## src/rtl/mdu_sequencer.sv

```systemverilog
// RV32M multiply/divide sequencer: fixed-latency multiply, 32-step restoring divide.
// Holds the EX stall while busy and presents a registered result in DONE.
module mdu_sequencer #(
  parameter int MUL_LAT = 3
) (
  input  logic        clk_i,
  input  logic        rst_i,
  input  logic        start_i,
  input  logic [2:0]  mdu_op_i,
  input  logic [31:0] op1_i,
  input  logic [31:0] op2_i,
  input  logic        freeze_i,
  input  logic        flush_i,
  output logic [31:0] result_o,
  output logic        done_o,
  output logic        mul_stall_o,
  output logic        div_stall_o
);

  typedef enum logic [2:0] {
    S_IDLE,
    S_MUL_BUSY,
    S_DIV_BUSY,
    S_DIV_FIX,
    S_DONE
  } state_t;

  state_t      r_state;
  state_t      w_next;
  logic [5:0]  r_cnt;
  logic [1:0]  r_op;
  logic [31:0] r_a;
  logic [31:0] r_b;
  logic [31:0] r_rem;
  logic [31:0] r_result;
  logic        r_neg_q;
  logic        r_neg_r;
  logic        w_mul_stall;
  logic        w_div_stall;

  logic        w_is_div;
  logic        w_div_zero;
  logic        w_div_ovf;
  logic        w_op1_neg;
  logic        w_op2_neg;
  logic [31:0] w_abs1;
  logic [31:0] w_abs2;
  logic        w_mul_sa;
  logic        w_mul_sb;
  logic [63:0] w_ma;
  logic [63:0] w_mb;
  logic [63:0] w_prod;
  logic [32:0] w_shift;
  logic [32:0] w_sub;
  logic        w_mul_last;
  logic        w_div_last;

  assign w_is_div   = mdu_op_i[2];
  assign w_div_zero = (op2_i == 32'd0);
  assign w_div_ovf  = !mdu_op_i[0] && (op1_i == 32'h8000_0000) && (op2_i == 32'hFFFF_FFFF);
  // Signed divide ops (DIV, REM) have funct3[0] clear.
  assign w_op1_neg  = !mdu_op_i[0] && op1_i[31];
  assign w_op2_neg  = !mdu_op_i[0] && op2_i[31];
  assign w_abs1     = w_op1_neg ? -op1_i : op1_i;
  assign w_abs2     = w_op2_neg ? -op2_i : op2_i;

  // Sign-extend to 64 bits; the low 64 bits of the product are then exact for every signedness mix.
  assign w_mul_sa   = (r_op != 2'b11);
  assign w_mul_sb   = !r_op[1];
  assign w_ma       = {{32{w_mul_sa & r_a[31]}}, r_a};
  assign w_mb       = {{32{w_mul_sb & r_b[31]}}, r_b};
  assign w_prod     = w_ma * w_mb;

  // r_a shifts out dividend bits at the top and collects quotient bits at the bottom.
  assign w_shift    = {r_rem, r_a[31]};
  assign w_sub      = w_shift - {1'b0, r_b};
  assign w_mul_last = (r_cnt == 6'(MUL_LAT - 1));
  assign w_div_last = (r_cnt == 6'd31);

  always_ff @(posedge clk_i) begin
    if (rst_i) r_state <= S_IDLE;
    else       r_state <= w_next;
  end

  always_comb begin
    w_next      = r_state;
    w_mul_stall = 1'b0;
    w_div_stall = 1'b0;
    if (flush_i) begin
      w_next = S_IDLE;
    end else begin
      case (r_state)
        S_IDLE: begin
          if (start_i) begin
            if (w_is_div) begin
              w_div_stall = 1'b1;
              w_next      = (w_div_zero || w_div_ovf) ? S_DONE : S_DIV_BUSY;
            end else begin
              w_mul_stall = 1'b1;
              w_next      = S_MUL_BUSY;
            end
          end
        end
        S_MUL_BUSY: begin
          w_mul_stall = 1'b1;
          if (w_mul_last) w_next = S_DONE;
        end
        S_DIV_BUSY: begin
          w_div_stall = 1'b1;
          if (w_div_last) w_next = S_DIV_FIX;
        end
        S_DIV_FIX: begin
          w_div_stall = 1'b1;
          w_next      = S_DONE;
        end
        S_DONE: begin
          if (!freeze_i) w_next = S_IDLE;
        end
        default: w_next = S_IDLE;
      endcase
    end
  end

  always_ff @(posedge clk_i) begin
    if (rst_i) begin
      r_cnt    <= 6'd0;
      r_op     <= 2'd0;
      r_a      <= 32'd0;
      r_b      <= 32'd0;
      r_rem    <= 32'd0;
      r_result <= 32'd0;
      r_neg_q  <= 1'b0;
      r_neg_r  <= 1'b0;
    end else if (!flush_i) begin
      case (r_state)
        S_IDLE: begin
          if (start_i) begin
            r_op  <= mdu_op_i[1:0];
            r_cnt <= 6'd0;
            r_rem <= 32'd0;
            if (w_is_div) begin
              r_a     <= w_abs1;
              r_b     <= w_abs2;
              r_neg_q <= w_op1_neg ^ w_op2_neg;
              r_neg_r <= w_op1_neg;
              if (w_div_zero)     r_result <= mdu_op_i[1] ? op1_i : 32'hFFFF_FFFF;
              else if (w_div_ovf) r_result <= mdu_op_i[1] ? 32'd0 : 32'h8000_0000;
            end else begin
              r_a <= op1_i;
              r_b <= op2_i;
            end
          end
        end
        S_MUL_BUSY: begin
          r_cnt <= r_cnt + 6'd1;
          if (w_mul_last) r_result <= (r_op == 2'b00) ? w_prod[31:0] : w_prod[63:32];
        end
        S_DIV_BUSY: begin
          r_cnt <= r_cnt + 6'd1;
          r_a   <= {r_a[30:0], ~w_sub[32]};
          r_rem <= w_sub[32] ? w_shift[31:0] : w_sub[31:0];
        end
        S_DIV_FIX: begin
          r_cnt    <= 6'd0;
          r_result <= r_op[1] ? (r_neg_r ? -r_rem : r_rem) : (r_neg_q ? -r_a : r_a);
        end
        default: ;
      endcase
    end
  end

  assign result_o    = r_result;
  assign done_o      = (r_state == S_DONE);
  assign mul_stall_o = w_mul_stall;
  assign div_stall_o = w_div_stall;

endmodule

```

## config.mk

```make
export PLATFORM = ihp-sg13g2
export DESIGN_NAME = mdu_sequencer
export DESIGN_NICKNAME = d
export VERILOG_FILES = /design/src/rtl/mdu_sequencer.sv
export SDC_FILE = /design/constraint.sdc
export NUM_CORES = 2
export LEC_CHECK = 0
export BUFFER_PORTS_ARGS = -buffer_cell sg13g2_buf_2
export CAP_MARGIN = 25
export CORE_MARGIN = 17
export CORE_UTILIZATION = 55
export CTS_CLUSTER_SIZE = 7
export DETAILED_ROUTE_END_ITERATION = 10
export HOLD_SLACK_MARGIN = 0.15
export MAX_ROUTING_LAYER = Metal4
export PLACE_DENSITY_LB_ADDON = 0.3
export SLEW_MARGIN = 10
export SYNTH_ARGS = -nofsm -noshare
export SYNTH_HDL_FRONTEND = slang
export SYNTH_SLANG_ARGS = --single-unit
export TNS_END_PERCENT = 20
```

## constraint.sdc

```tcl
create_clock -name clk_i -period 5.65 [get_ports clk_i]
set_input_delay 0.2825 -clock clk_i [delete_from_list [all_inputs] [get_ports clk_i]]
set_output_delay 0.2825 -clock clk_i [all_outputs]
set_load 0.005 [all_outputs]
```

## ihp-sg13g2_excerpts/config.mk

```make
# Excerpt of ihp-sg13g2/config.mk
# The design's config.mk overrides what is set with ?=.
export DONT_USE_CELLS += \
sg13g2_lgcp_1 \
sg13g2_sighold \
sg13g2_slgcp_1 \
sg13g2_dfrbp_2
export IO_PLACER_V ?= Metal2
export IO_PLACER_H ?= Metal3
export MIN_ROUTING_LAYER    ?= Metal2
export MAX_ROUTING_LAYER    ?= Metal5
```

## ihp-sg13g2_excerpts/tech.lef

```lef
# Excerpt of ihp-sg13g2/lef/sg13g2_tech.lef
LAYER Metal2
  TYPE ROUTING ;
  DIRECTION VERTICAL ;
  PITCH 0.48 ;
  WIDTH 0.20 ;
END Metal2
LAYER Metal3
  TYPE ROUTING ;
  DIRECTION HORIZONTAL ;
  PITCH 0.42 ;
  WIDTH 0.20 ;
END Metal3
LAYER Metal4
  TYPE ROUTING ;
  DIRECTION VERTICAL ;
  PITCH 0.48 ;
  WIDTH 0.20 ;
END Metal4
LAYER Metal5
  TYPE ROUTING ;
  DIRECTION HORIZONTAL ;
  PITCH 0.42 ;
  WIDTH 0.20 ;
END Metal5
# Excerpt of ihp-sg13g2/lef/sg13g2_stdcell.lef
SITE CoreSite
  CLASS CORE ;
  SIZE 0.48 BY 3.78 ;
END CoreSite
```

## ihp-sg13g2_excerpts/setRC.tcl

```tcl
# Excerpt of ihp-sg13g2/setRC.tcl
# kohm/um and pF/um, for estimates until the routed wires are extracted.
set_layer_rc -layer Metal2 -resistance 2.53519E-03 -capacitance 1.69121E-04
set_layer_rc -layer Metal3 -resistance 1.54329E-03 -capacitance 1.82832E-04
set_layer_rc -layer Metal4 -resistance 6.31424E-04 -capacitance 1.66454E-04
set_layer_rc -layer Metal5 -resistance 6.84051E-04 -capacitance 8.57431E-05
set_wire_rc -signal -resistance 2.07259E-03 -capacitance 1.73072E-04
set_wire_rc -clock -resistance 2.48603E-03 -capacitance 1.44812E-04
```

## ihp-sg13g2_excerpts/cells.lib

```liberty
/* An excerpt, not the whole library; the values are those that the flow read. Cells: for some kinds
   of gate, the type with the most total area after synthesis. It also covers part of the worst
   setup path after synthesis. Delay tables are given for some arcs of that path, cut to the rows
   and columns near its slews and loads. Where several tables fit an arc's edges, the slowest sets
   its delay; tables that set no delay on this path are left out. Further tables are examples, with
   their first few index points only. Other cells, attributes and tables are omitted. */
/* ihp-sg13g2/lib/sg13g2_stdcell_typ_1p20V_25C.lib */
library (sg13g2_stdcell_typ_1p20V_25C) {
  delay_model : table_lookup;
  capacitive_load_unit (1,pf);
  leakage_power_unit : "1pW";
  time_unit : "1ns";
  voltage_unit : "1V";
  nom_temperature : 25;
  nom_voltage : 1.2;
  operating_conditions (sg13g2_stdcell_typ_1p20V_25C) {
    process : 1;
    temperature : 25;
    voltage : 1.2;
  }
  power_lut_template (POWER_7x7ds1) {
    variable_1 : input_transition_time;
    variable_2 : total_output_net_capacitance;
  }
  lu_table_template (TIMING_DELAY_7x7ds1) {
    variable_1 : input_net_transition;
    variable_2 : total_output_net_capacitance;
  }
  cell (sg13g2_a21o_1) {
    area : 12.7008;
    pin (X) {
      direction : "output";
      function : "((A1*A2)+B1)";
      timing () {
        related_pin : "A1";
        timing_sense : positive_unate;
        timing_type : combinational;
        when : "!B1";
        cell_rise (TIMING_DELAY_7x7ds1) {
          index_1 ("0.0966, 0.174");
          index_2 ("0.001, 0.0234");
          values ( \
            "0.116643, 0.187459", \
            "0.142067, 0.214006" \
          );
        }
      }
    }
    pin (A1) {
      direction : "input";
      capacitance : 0.00271758;
    }
    pin (A2) {
      direction : "input";
      capacitance : 0.00280734;
    }
    pin (B1) {
      direction : "input";
      capacitance : 0.00263163;
    }
  }
  cell (sg13g2_and3_1) {
    area : 12.7008;
    pin (X) {
      direction : "output";
      function : "(A*B*C)";
      timing () {
        related_pin : "A";
        timing_sense : positive_unate;
        timing_type : combinational;
        cell_rise (TIMING_DELAY_7x7ds1) {
          index_1 ("0.0186, 0.0966");
          index_2 ("0.001, 0.0234");
          values ( \
            "0.0899004, 0.165508", \
            "0.1217, 0.197818" \
          );
        }
      }
    }
    pin (A) {
      direction : "input";
      capacitance : 0.00253572;
    }
    pin (B) {
      direction : "input";
      capacitance : 0.00251441;
    }
    pin (C) {
      direction : "input";
      capacitance : 0.00252248;
    }
  }
  cell (sg13g2_buf_8) {
    area : 23.5872;
    pin (X) {
      direction : "output";
      function : "A";
      timing () {
        related_pin : "A";
        timing_sense : positive_unate;
        timing_type : combinational;
        cell_rise (TIMING_DELAY_7x7ds1) {
          index_1 ("0.0186, 0.0966, 0.174");
          index_2 ("0.001, 0.1872, 0.312");
          values ( \
            "0.0558704, 0.128711, 0.172578", \
            "0.0936785, 0.167695, 0.211413", \
            "0.118276, 0.194256, 0.23788" \
          );
        }
      }
    }
    pin (A) {
      direction : "input";
      capacitance : 0.00856578;
    }
  }
  cell (sg13g2_dfrbpq_1) {
    area : 48.9888;
    cell_leakage_power : 510.516;
    pin (Q) {
      direction : "output";
      function : "IQ";
      timing () {
        related_pin : "CLK";
        timing_sense : non_unate;
        timing_type : rising_edge;
        cell_rise (TIMING_DELAY_7x7ds1) {
          index_1 ("0.0186, 0.0966");
          index_2 ("0.001, 0.0234, 0.039");
          values ( \
            "0.156312, 0.221556, 0.264872", \
            "0.193883, 0.259702, 0.303134" \
          );
        }
      }
    }
    pin (CLK) {
      direction : "input";
      capacitance : 0.00276968;
    }
    pin (D) {
      direction : "input";
      capacitance : 0.00141962;
    }
    pin (RESET_B) {
      direction : "input";
      capacitance : 0.00508666;
    }
    ff (IQ,IQN) {
      clear : "RESET_B'";
      clocked_on : "CLK";
      next_state : "D";
    }
  }
  cell (sg13g2_nand2_1) {
    area : 7.2576;
    cell_leakage_power : 81.2456;
    pin (Y) {
      direction : "output";
      function : "!(A*B)";
    }
    pin (A) {
      direction : "input";
      capacitance : 0.00288593;
    }
    pin (B) {
      direction : "input";
      capacitance : 0.00297812;
    }
  }
  cell (sg13g2_nand3_1) {
    area : 9.072;
    pin (Y) {
      direction : "output";
      function : "!(A*B*C)";
      timing () {
        related_pin : "B";
        timing_sense : negative_unate;
        timing_type : combinational;
        cell_fall (TIMING_DELAY_7x7ds1) {
          index_1 ("0.0186, 0.0966");
          index_2 ("0.001, 0.0234, 0.039");
          values ( \
            "0.0533148, 0.188643, 0.281644", \
            "0.0793009, 0.223065, 0.316535" \
          );
        }
      }
    }
    pin (A) {
      direction : "input";
      capacitance : 0.00287977;
    }
    pin (B) {
      direction : "input";
      capacitance : 0.00300949;
    }
    pin (C) {
      direction : "input";
      capacitance : 0.00297917;
    }
  }
  cell (sg13g2_nor2_1) {
    area : 7.2576;
    cell_leakage_power : 82.9235;
    pin (Y) {
      direction : "output";
      function : "!(A+B)";
    }
    pin (A) {
      direction : "input";
      capacitance : 0.00304068;
    }
    pin (B) {
      direction : "input";
      capacitance : 0.00291906;
    }
  }
  cell (sg13g2_nor4_1) {
    area : 10.8864;
    pin (Y) {
      direction : "output";
      function : "!(A+B+C+D)";
      timing () {
        related_pin : "A";
        timing_sense : negative_unate;
        timing_type : combinational;
        cell_rise (TIMING_DELAY_7x7ds1) {
          index_1 ("0.0186, 0.0966");
          index_2 ("0.001, 0.0234, 0.039");
          values ( \
            "0.11587, 0.382602, 0.56597", \
            "0.141161, 0.408673, 0.592505" \
          );
        }
      }
    }
    pin (A) {
      direction : "input";
      capacitance : 0.00298675;
    }
    pin (B) {
      direction : "input";
      capacitance : 0.003003;
    }
    pin (C) {
      direction : "input";
      capacitance : 0.00297233;
    }
    pin (D) {
      direction : "input";
      capacitance : 0.00283259;
    }
  }
  cell (sg13g2_o21ai_1) {
    area : 9.072;
    cell_leakage_power : 126.64;
    pin (Y) {
      direction : "output";
      function : "!((A1+A2)*B1)";
      timing () {
        related_pin : "A1";
        timing_sense : negative_unate;
        timing_type : combinational;
        cell_fall (TIMING_DELAY_7x7ds1) {
          index_1 ("0.0186, 0.0966, 0.174");
          index_2 ("0.001, 0.0234");
          values ( \
            "0.0463427, 0.141384", \
            "0.0732122, 0.176555", \
            "0.089886, 0.206298" \
          );
        }
      }
    }
    pin (A1) {
      direction : "input";
      capacitance : 0.00337155;
    }
    pin (A2) {
      direction : "input";
      capacitance : 0.0033406;
    }
    pin (B1) {
      direction : "input";
      capacitance : 0.00320963;
    }
  }
  cell (sg13g2_xnor2_1) {
    area : 14.5152;
    cell_leakage_power : 194.767;
    pin (Y) {
      direction : "output";
      function : "!(A^B)";
      internal_power () {
        related_pin : "B";
        rise_power (POWER_7x7ds1) {
          index_1 ("0.0186, 0.0966");
          index_2 ("0.001, 0.0234");
          values ( \
            "0.00795466, 0.0079216", \
            "0.00761747, 0.00777512" \
          );
        }
      }
    }
    pin (A) {
      direction : "input";
      capacitance : 0.00562179;
    }
    pin (B) {
      direction : "input";
      capacitance : 0.00508831;
    }
  }
}
```

Yosys cells after proc, flatten, opt, wreduce, memory -nomap -nowiden

Index checks and enable logic that the tools add are counted.

Flip-flop bits (word level): 141
Input port bits: 72
Output and inout bits: 35
Logic and storage cells: 96

Add/subtract/negate cells: 6
Multiply operators: 1
Equality and inequality tests: 15
Mux-type cells: 38
Bitwise logic cells: 5
Reduce and logical (&&, ||, !) cells: 22

Operator list:

| operator                                             | number |
|---|---|
| 2-to-1 mux 32 bit                                    | 18 |
| negation 32 bit                                      | 4 |
| one-hot mux 32 bit (2 select lines)                  | 2 |
| one-hot mux 32 bit (3 select lines)                  | 1 |
| equality test 32 bit (second input constant)         | 2 |
| multiplier 33 x 33 -> 64 bit                         | 1 |
| subtractor 33 x 32 -> 33 bit                         | 1 |
| logical NOT 32 bit                                   | 1 |
| 2-to-1 mux 3 bit                                     | 6 |
| one-hot mux 6 bit (3 select lines)                   | 1 |
| one-hot mux 3 bit (5 select lines)                   | 1 |
| inequality test 2 bit (second input constant)        | 6 |
| AND reduction 3 bit                                  | 3 |
| AND reduction 4 bit                                  | 2 |
| adder 6 x 1 -> 6 bit (second input constant)         | 1 |
| equality test 3 x 2 -> 1 bit (second input constant) | 2 |
| equality test 6 x 2 -> 1 bit (second input constant) | 1 |
| equality test 6 x 5 -> 1 bit (second input constant) | 1 |
| 2-to-1 mux 1 bit                                     | 6 |
| 2-to-1 mux 6 bit                                     | 1 |
| AND reduction 6 bit                                  | 1 |
| nonzero test 3 bit                                   | 2 |
| OR reduction 2 bit                                   | 3 |
| logical AND 1 bit                                    | 4 |
| other kinds (12)                                     | 16 |

Longest topological paths before layout

Depth after elaboration: 8
Depth in mapped cells: 48
Mapped depth without buffers: 33

Worst setup path after synthesis

Ideal clock, no wire load.

Kind: register to register
Start: register r_b[4]
End: register r_result[30], in the netlist result_o[30]
Arrival: 4,712 ps
Required time: 5,512 ps
Path slack: 800 ps
Cell stages (with the launch flop): 42
Clock period less this slack: 4,850 ps
Cells stage by stage: dfrbpq_1 -> buf_8 -> buf_8 -> buf_8 -> nand2_1 -> xor2_1 -> xor2_1 -> a21oi_1 -> nor4_1 -> xor2_1 -> a21o_1 -> nand3_1 -> buf_2 -> xor2_1 -> xnor2_1 -> xnor2_1 -> mux2_2 -> or3_1 -> (+6 left out) -> buf_4 -> a221oi_1 -> o21ai_1 -> buf_4 -> or3_1 -> nand3_1 -> buf_4 -> and3_1 -> o21ai_1 -> a21oi_2 -> o21ai_1 -> a21oi_2 -> o21ai_1 -> a21o_2 -> o21ai_1 -> and3_1 -> o21ai_1 -> a221oi_1

Longest elaborated chain between the ends: 4

Ends and longest elaborated chain:

| what                                | line | source |
|---|---|---|
| start, declared                     | 33   | `logic [31:0] r_b;` |
| start signal, assigned              | 143  | `r_b <= w_abs2;` |
| start signal, assigned              | 150  | `r_b <= op2_i;` |
| multiplier 33 x 33 -> 64 bit        | 72   | `assign w_prod = w_ma * w_mb;` |
| 2-to-1 mux 32 bit (2 in a row)      | 156  | `if (w_mul_last) r_result <= (r_op == 2'b00) ? w_prod[31:0] : w_prod[63:32];` |
| one-hot mux 32 bit (3 select lines) | 135  | `case (r_state)` |
| end signal, assigned                | 146  | `if (w_div_zero) r_result <= mdu_op_i[1] ? op1_i : 32'hFFFF_FFFF;` |
| end signal, assigned                | 156  |  |
| end signal, assigned                | 165  | `r_result <= r_op[1] ? (r_neg_r ? -r_rem : r_rem) : (r_neg_q ? -r_a : r_a);` |
| end, declared                       | 35   | `logic [31:0] r_result;` |

Every way passes these cells. The select of a mux whose other input is x is not followed.
A chain may end at the register's enable or synchronous reset.

Worst setup path after layout

Start: register r_b[4]
End: register r_result[17], in the netlist result_o[17]

The elaborated chain is that of the path after synthesis.

Use of the excerpt's cells after synthesis

Cells by type:

| cell type        | number | area of all instances (um^2) |
|---|---|---|
| xnor2_1          | 1,794  | 26,040.3 |
| nand2_1          | 1,974  | 14,326.5 |
| o21ai_1          | 1,173  | 10,641.5 |
| dfrbpq_1         | 141    | 6,907.4 |
| nor2_1           | 861    | 6,248.8 |
| buf_8            | 253    | 5,967.6 |
| a21o_1           | 239    | 3,035.5 |
| nand3_1          | 186    | 1,687.4 |
| and3_1           | 85     | 1,079.6 |
| nor4_1           | 45     | 489.9 |
| other types (34) | 4,885  | 50,875.1 |
| total            | 11,636 | 127,299.4 |

Slew, load and delay along the worst setup path after synthesis

Ideal clock, no wire load.

Kind: register to register
Clock arrival at the launching flip-flop: 0.0000 ns

Arc by arc:

| cell type      | timing arc | edge in and out | input transition (ns) | load (pF) | cell delay (ns) | arrival at the output (ns) |
|---|---|---|---|---|---|---|
| dfrbpq_1       | CLK->Q     | rise->rise      | 0.0000                | 0.0087    | 0.1698          | 0.1698 |
| buf_8          | A->X       | rise->rise      | 0.0467                | 0.0205    | 0.0772          | 0.2470 |
| buf_8          | A->X       | rise->rise      | 0.0251                | 0.0426    | 0.0753          | 0.3222 |
| buf_8          | A->X       | rise->rise      | 0.0347                | 0.0425    | 0.0800          | 0.4022 |
| nand2_1        | B->Y       | rise->fall      | 0.0351                | 0.0057    | 0.0602          | 0.4624 |
| xor2_1         | A->X       | fall->rise      | 0.0466                | 0.0103    | 0.1246          | 0.5870 |
| xor2_1         | B->X       | rise->rise      | 0.1139                | 0.0147    | 0.1906          | 0.7777 |
| a21oi_1        | A2->Y      | rise->fall      | 0.1504                | 0.0030    | 0.0958          | 0.8735 |
| nor4_1         | A->Y       | fall->rise      | 0.0536                | 0.0052    | 0.1775          | 1.0510 |
| xor2_1         | B->X       | rise->rise      | 0.1509                | 0.0106    | 0.1774          | 1.2283 |
| a21o_1         | A1->X      | rise->rise      | 0.1223                | 0.0031    | 0.1318          | 1.3601 |
| nand3_1        | B->Y       | rise->fall      | 0.0312                | 0.0026    | 0.0671          | 1.4273 |
| (+18 left out) | n/a        | n/a             | n/a                   | n/a       | n/a             | n/a |
| buf_4          | A->X       | rise->rise      | 0.0410                | 0.0172    | 0.0962          | 3.5729 |
| and3_1         | A->X       | rise->rise      | 0.0354                | 0.0035    | 0.1051          | 3.6780 |
| o21ai_1        | A1->Y      | rise->fall      | 0.0358                | 0.0060    | 0.0738          | 3.7518 |
| a21oi_2        | A2->Y      | fall->rise      | 0.0563                | 0.0099    | 0.0911          | 3.8429 |
| o21ai_1        | A1->Y      | rise->fall      | 0.0712                | 0.0088    | 0.0997          | 3.9427 |
| a21oi_2        | A2->Y      | fall->rise      | 0.0839                | 0.0065    | 0.0908          | 4.0335 |
| o21ai_1        | A2->Y      | rise->fall      | 0.0581                | 0.0088    | 0.0861          | 4.1196 |
| a21o_2         | A1->X      | fall->fall      | 0.0716                | 0.0066    | 0.1463          | 4.2660 |
| o21ai_1        | A1->Y      | fall->rise      | 0.0363                | 0.0087    | 0.1277          | 4.3937 |
| and3_1         | B->X       | rise->rise      | 0.1231                | 0.0035    | 0.1462          | 4.5399 |
| o21ai_1        | A2->Y      | rise->fall      | 0.0365                | 0.0030    | 0.0531          | 4.5930 |
| a221oi_1       | B2->Y      | fall->rise      | 0.0412                | 0.0014    | 0.1194          | 4.7124 |

Arrival: 4.7124 ns
Required time: 5.5119 ns
Path slack: 0.7995 ns

==> metrics.cfg <==
[synth]
syn_area_um2 = 127000
yosys_warnings = 1
synthCells = 11600
yosys-top-cells-count = nand2_1 (1974), xnor2_1 (1794), o21ai_1 (1173)
netlist.top_cell.by_area = xnor2_1
yosysTopAreaCellShare_pct = 20.5
yosys-top-cells-area = xnor2_1 (20%), nand2_1 (11%), o21ai_1 (8.4%), xor2_1 (6.6%), dfrbpq_1 (5.4%)
ys.flop_type = dfrbpq_1
synth.most_common_cell = nand2_1
ys_seq_elements = 141
yosysSeqAreaShare_pct = 5.43
yosysUniqueCellTypes = 44
syn_area_per_cell_um2 = 10.9

[detailed_routing]
wl_per_cell_um = 27.7
metal2_length_um = 156000
drc = 0
routed-wl-metal3_um = 155000
num_vias = 83100
wirelength_um = 352000
firstDrtPassIters = 5
metal4_wirelength_um = 40500
drt_iter0_markers = 7573
highest_layer = Metal4
ant_nets = 0
viasPerCell = 6.53

[power_and_ir_drop]
irDropWorstVdd_mv = 5.00
p_total_w = 0.00963
leakagePower_nw = 6560
p_per_area_nw_per_um2 = 71.6

[sta]
max_clock_freq_mhz = 170
skew_ps = 15.8
finalSetupViolCount = 6
fin_crit_ps = 5900
drv_fanout = 1
slew_viol_final = 0
relSlewSlack_pct = 65.6
grt_setup_unrepaired = true
hold_viol_final = 0
fin_crit_sh_pct = 104
worst_slew_pin_slew_ps = 863
timing.final.ws_setup_ps = -247

[placement]
dp_hpwl_um = 296000
dpl.cell_count = 12100
port_buffers = 106
routabilityCongestion = 0.750

[clock_network]
clk_latency_ps = 310
cts_max_level = 5
cts.sinks = 141
ctsLongestPathBuffers = 3
path_clk_slew_ps = 20
cts_tree = built
root_buffer = buf_16
numCtsBuffers = 49

[grt]
grt_pass1_vias = 72800
grt_overflow = 0
grt_max_degree = 17
track_usage_pct = 21.9
antenna_found_initial = 5
grt_pass1_wl_um = 507000

[floorplan]
taps = 0
rows = 126
fp.dieH_um = 515
die_area_um2 = 265000
core-area_um2 = 229000
die_w_um = 515
start_util_pct = 55.6
io_pins = 107

[setup_path]
critPathSlowestCell = a221oi_1
worstPathRequired_ps = 5820
cpMostUsedCell = buf_1
slowest_delay_ps = 250
end_kind = register
critPathKind = reg -> reg
path_delay_family = buffers and inverters
critPathMaxFanout = 8
startpoint_type = register
critPathArrivalTime_ps = 6070
cp_num_buf_inv = 36

[run]
maxCapViolCount = 0

[min_path]
min_path_type = in -> reg

[layout]
fin_nets = 12800
area_growth_pct = 5.65
final_cells = 12700
final_layout_size_suffix_gt1_share_pct = 8.01
final_core_util_pct = 58.8

[run_status]
status = complete, but fails checks
violations = fanout limit, setup timing

## per-stage QoR
| stage | hold WS, ps | setup TNS (ps) | area [um^2] | setup WS [ps] |
|---|---|---|---|---|
| 2_1_floorplan | 281 | 0 | 128000 | 800 |
| 3_3_place_gp | 292 | -2490 | 126000 | -269 |
| 3_5_place_dp | 300 | -5740 | 126000 | -358 |
| 4_1_cts | 159 | -58.6 | 129000 | -57.5 |
| 5_1_grt | 166 | -6730 | 134000 | -580 |
| 6_report | 214 | -515 | 135000 | -247 |
## area by class of cell
cell class,count,area [um^2]
diodes,2,10.9
clock buffers,49,2220
clock inverters,13,70.8
fillers,13400,94300
inverters,259,1420
multi-input cells,9740,101000
flip-flops and latches,141,6970
tie cells,141,1020
repair buffers,2374,21400
## state kept, by name, summed over array words and instances, names as in the netlist
| signal | cells |
|---|---|
| r_b | 32 |
| r_a | 32 |
| r_neg_r | 1 |
| r_op | 2 |
| r_state | 3 |
| result_o | 32 |
| r_neg_q | 1 |
| r_cnt | 6 |
| r_rem | 32 |
## layout by cell type, fill, tap and decap left out, drive strengths merged
cell type | Yosys | routed
a22oi | 306 | 306
nor3 | 192 | 192
and2 | 278 | 278
or2 | 254 | 254
inv | 259 | 272
buf | 1493 | 2422
xor2 | 580 | 580
nor2b | 150 | 150
or3 | 102 | 102
and3 | 85 | 85
nand3b | 31 | 31
o21ai | 1173 | 1173
dlygate4sd3 | 0 | 1
xnor2 | 1794 | 1794
nor4 | 47 | 47
or4 | 15 | 15
nor2 | 869 | 869
dfrbpq | 141 | 141
nand2 | 1999 | 1999
and4 | 38 | 38
a221oi | 113 | 113
a21o | 242 | 242
nand3 | 186 | 186
mux2 | 50 | 50
tiehi | 1 | 141
a21oi | 695 | 695
nand4 | 302 | 302
antennanp | 0 | 2
nand2b | 239 | 239
## power by group
group	internal, W	switching (W)	total (W)
registers	0.00141	0.0000580	0.00147
clock network	0.00126	0.000499	0.00177
logic	0.00260	0.00380	0.00640
## cell families (layout without fill, tap and decap cells)
group	Yosys count	after routing	synth area share, %
muxes	50	50	0.716
AOI/OAI and AO/OA	2529	2529	19.7
xor gates and xnor gates	2374	2374	27.1
and+or+nand+nor	4787	4787	31.5
buffers and inverters	1754	2695	15.5
DFF	141	141	5.43
other	1	143	0.00570
## layer usage
metal | vias to the layer above | track usage (%)
Metal2 | 37800 | 37.3
Metal4 | 0 | 1.51
Metal5 | - | -
Metal3 | 5276 | 26.1
Metal1 | 40100 | -
## repair_timing
item / in CTS / in global routing
hold buffers: 1 / 0
setup buffers: 39 / 491
setup endpoints to repair: 48 / 63
pin swaps: 30 / 454
resized for setup: 19 / 329
endpoints found under the hold margin: 1 / 0
## worst reg2reg max path: cells and delay by family (launching register included)
family                    cells  stage delay [ps]
DFF                           1              200
and+or+nand+nor               7              760
buffers and inverters        36             2910
xor gates and xnor gates      3              570
muxes                         1              230
AOI/OAI and AO/OA             8             1090
## final timing paths
check              startpoint      endpoint  slack, ps  cells past startpoint
setup / recovery       r_b[4]  result_o[17]       -250                     55
hold / removal    mdu_op_i[0]       r_op[0]        210                      3
setup reg to reg       r_b[4]  result_o[17]       -250                     55
hold reg to reg       r_neg_r       r_neg_r        310                      2
Note: power is estimated with default switching activity, not from simulation.
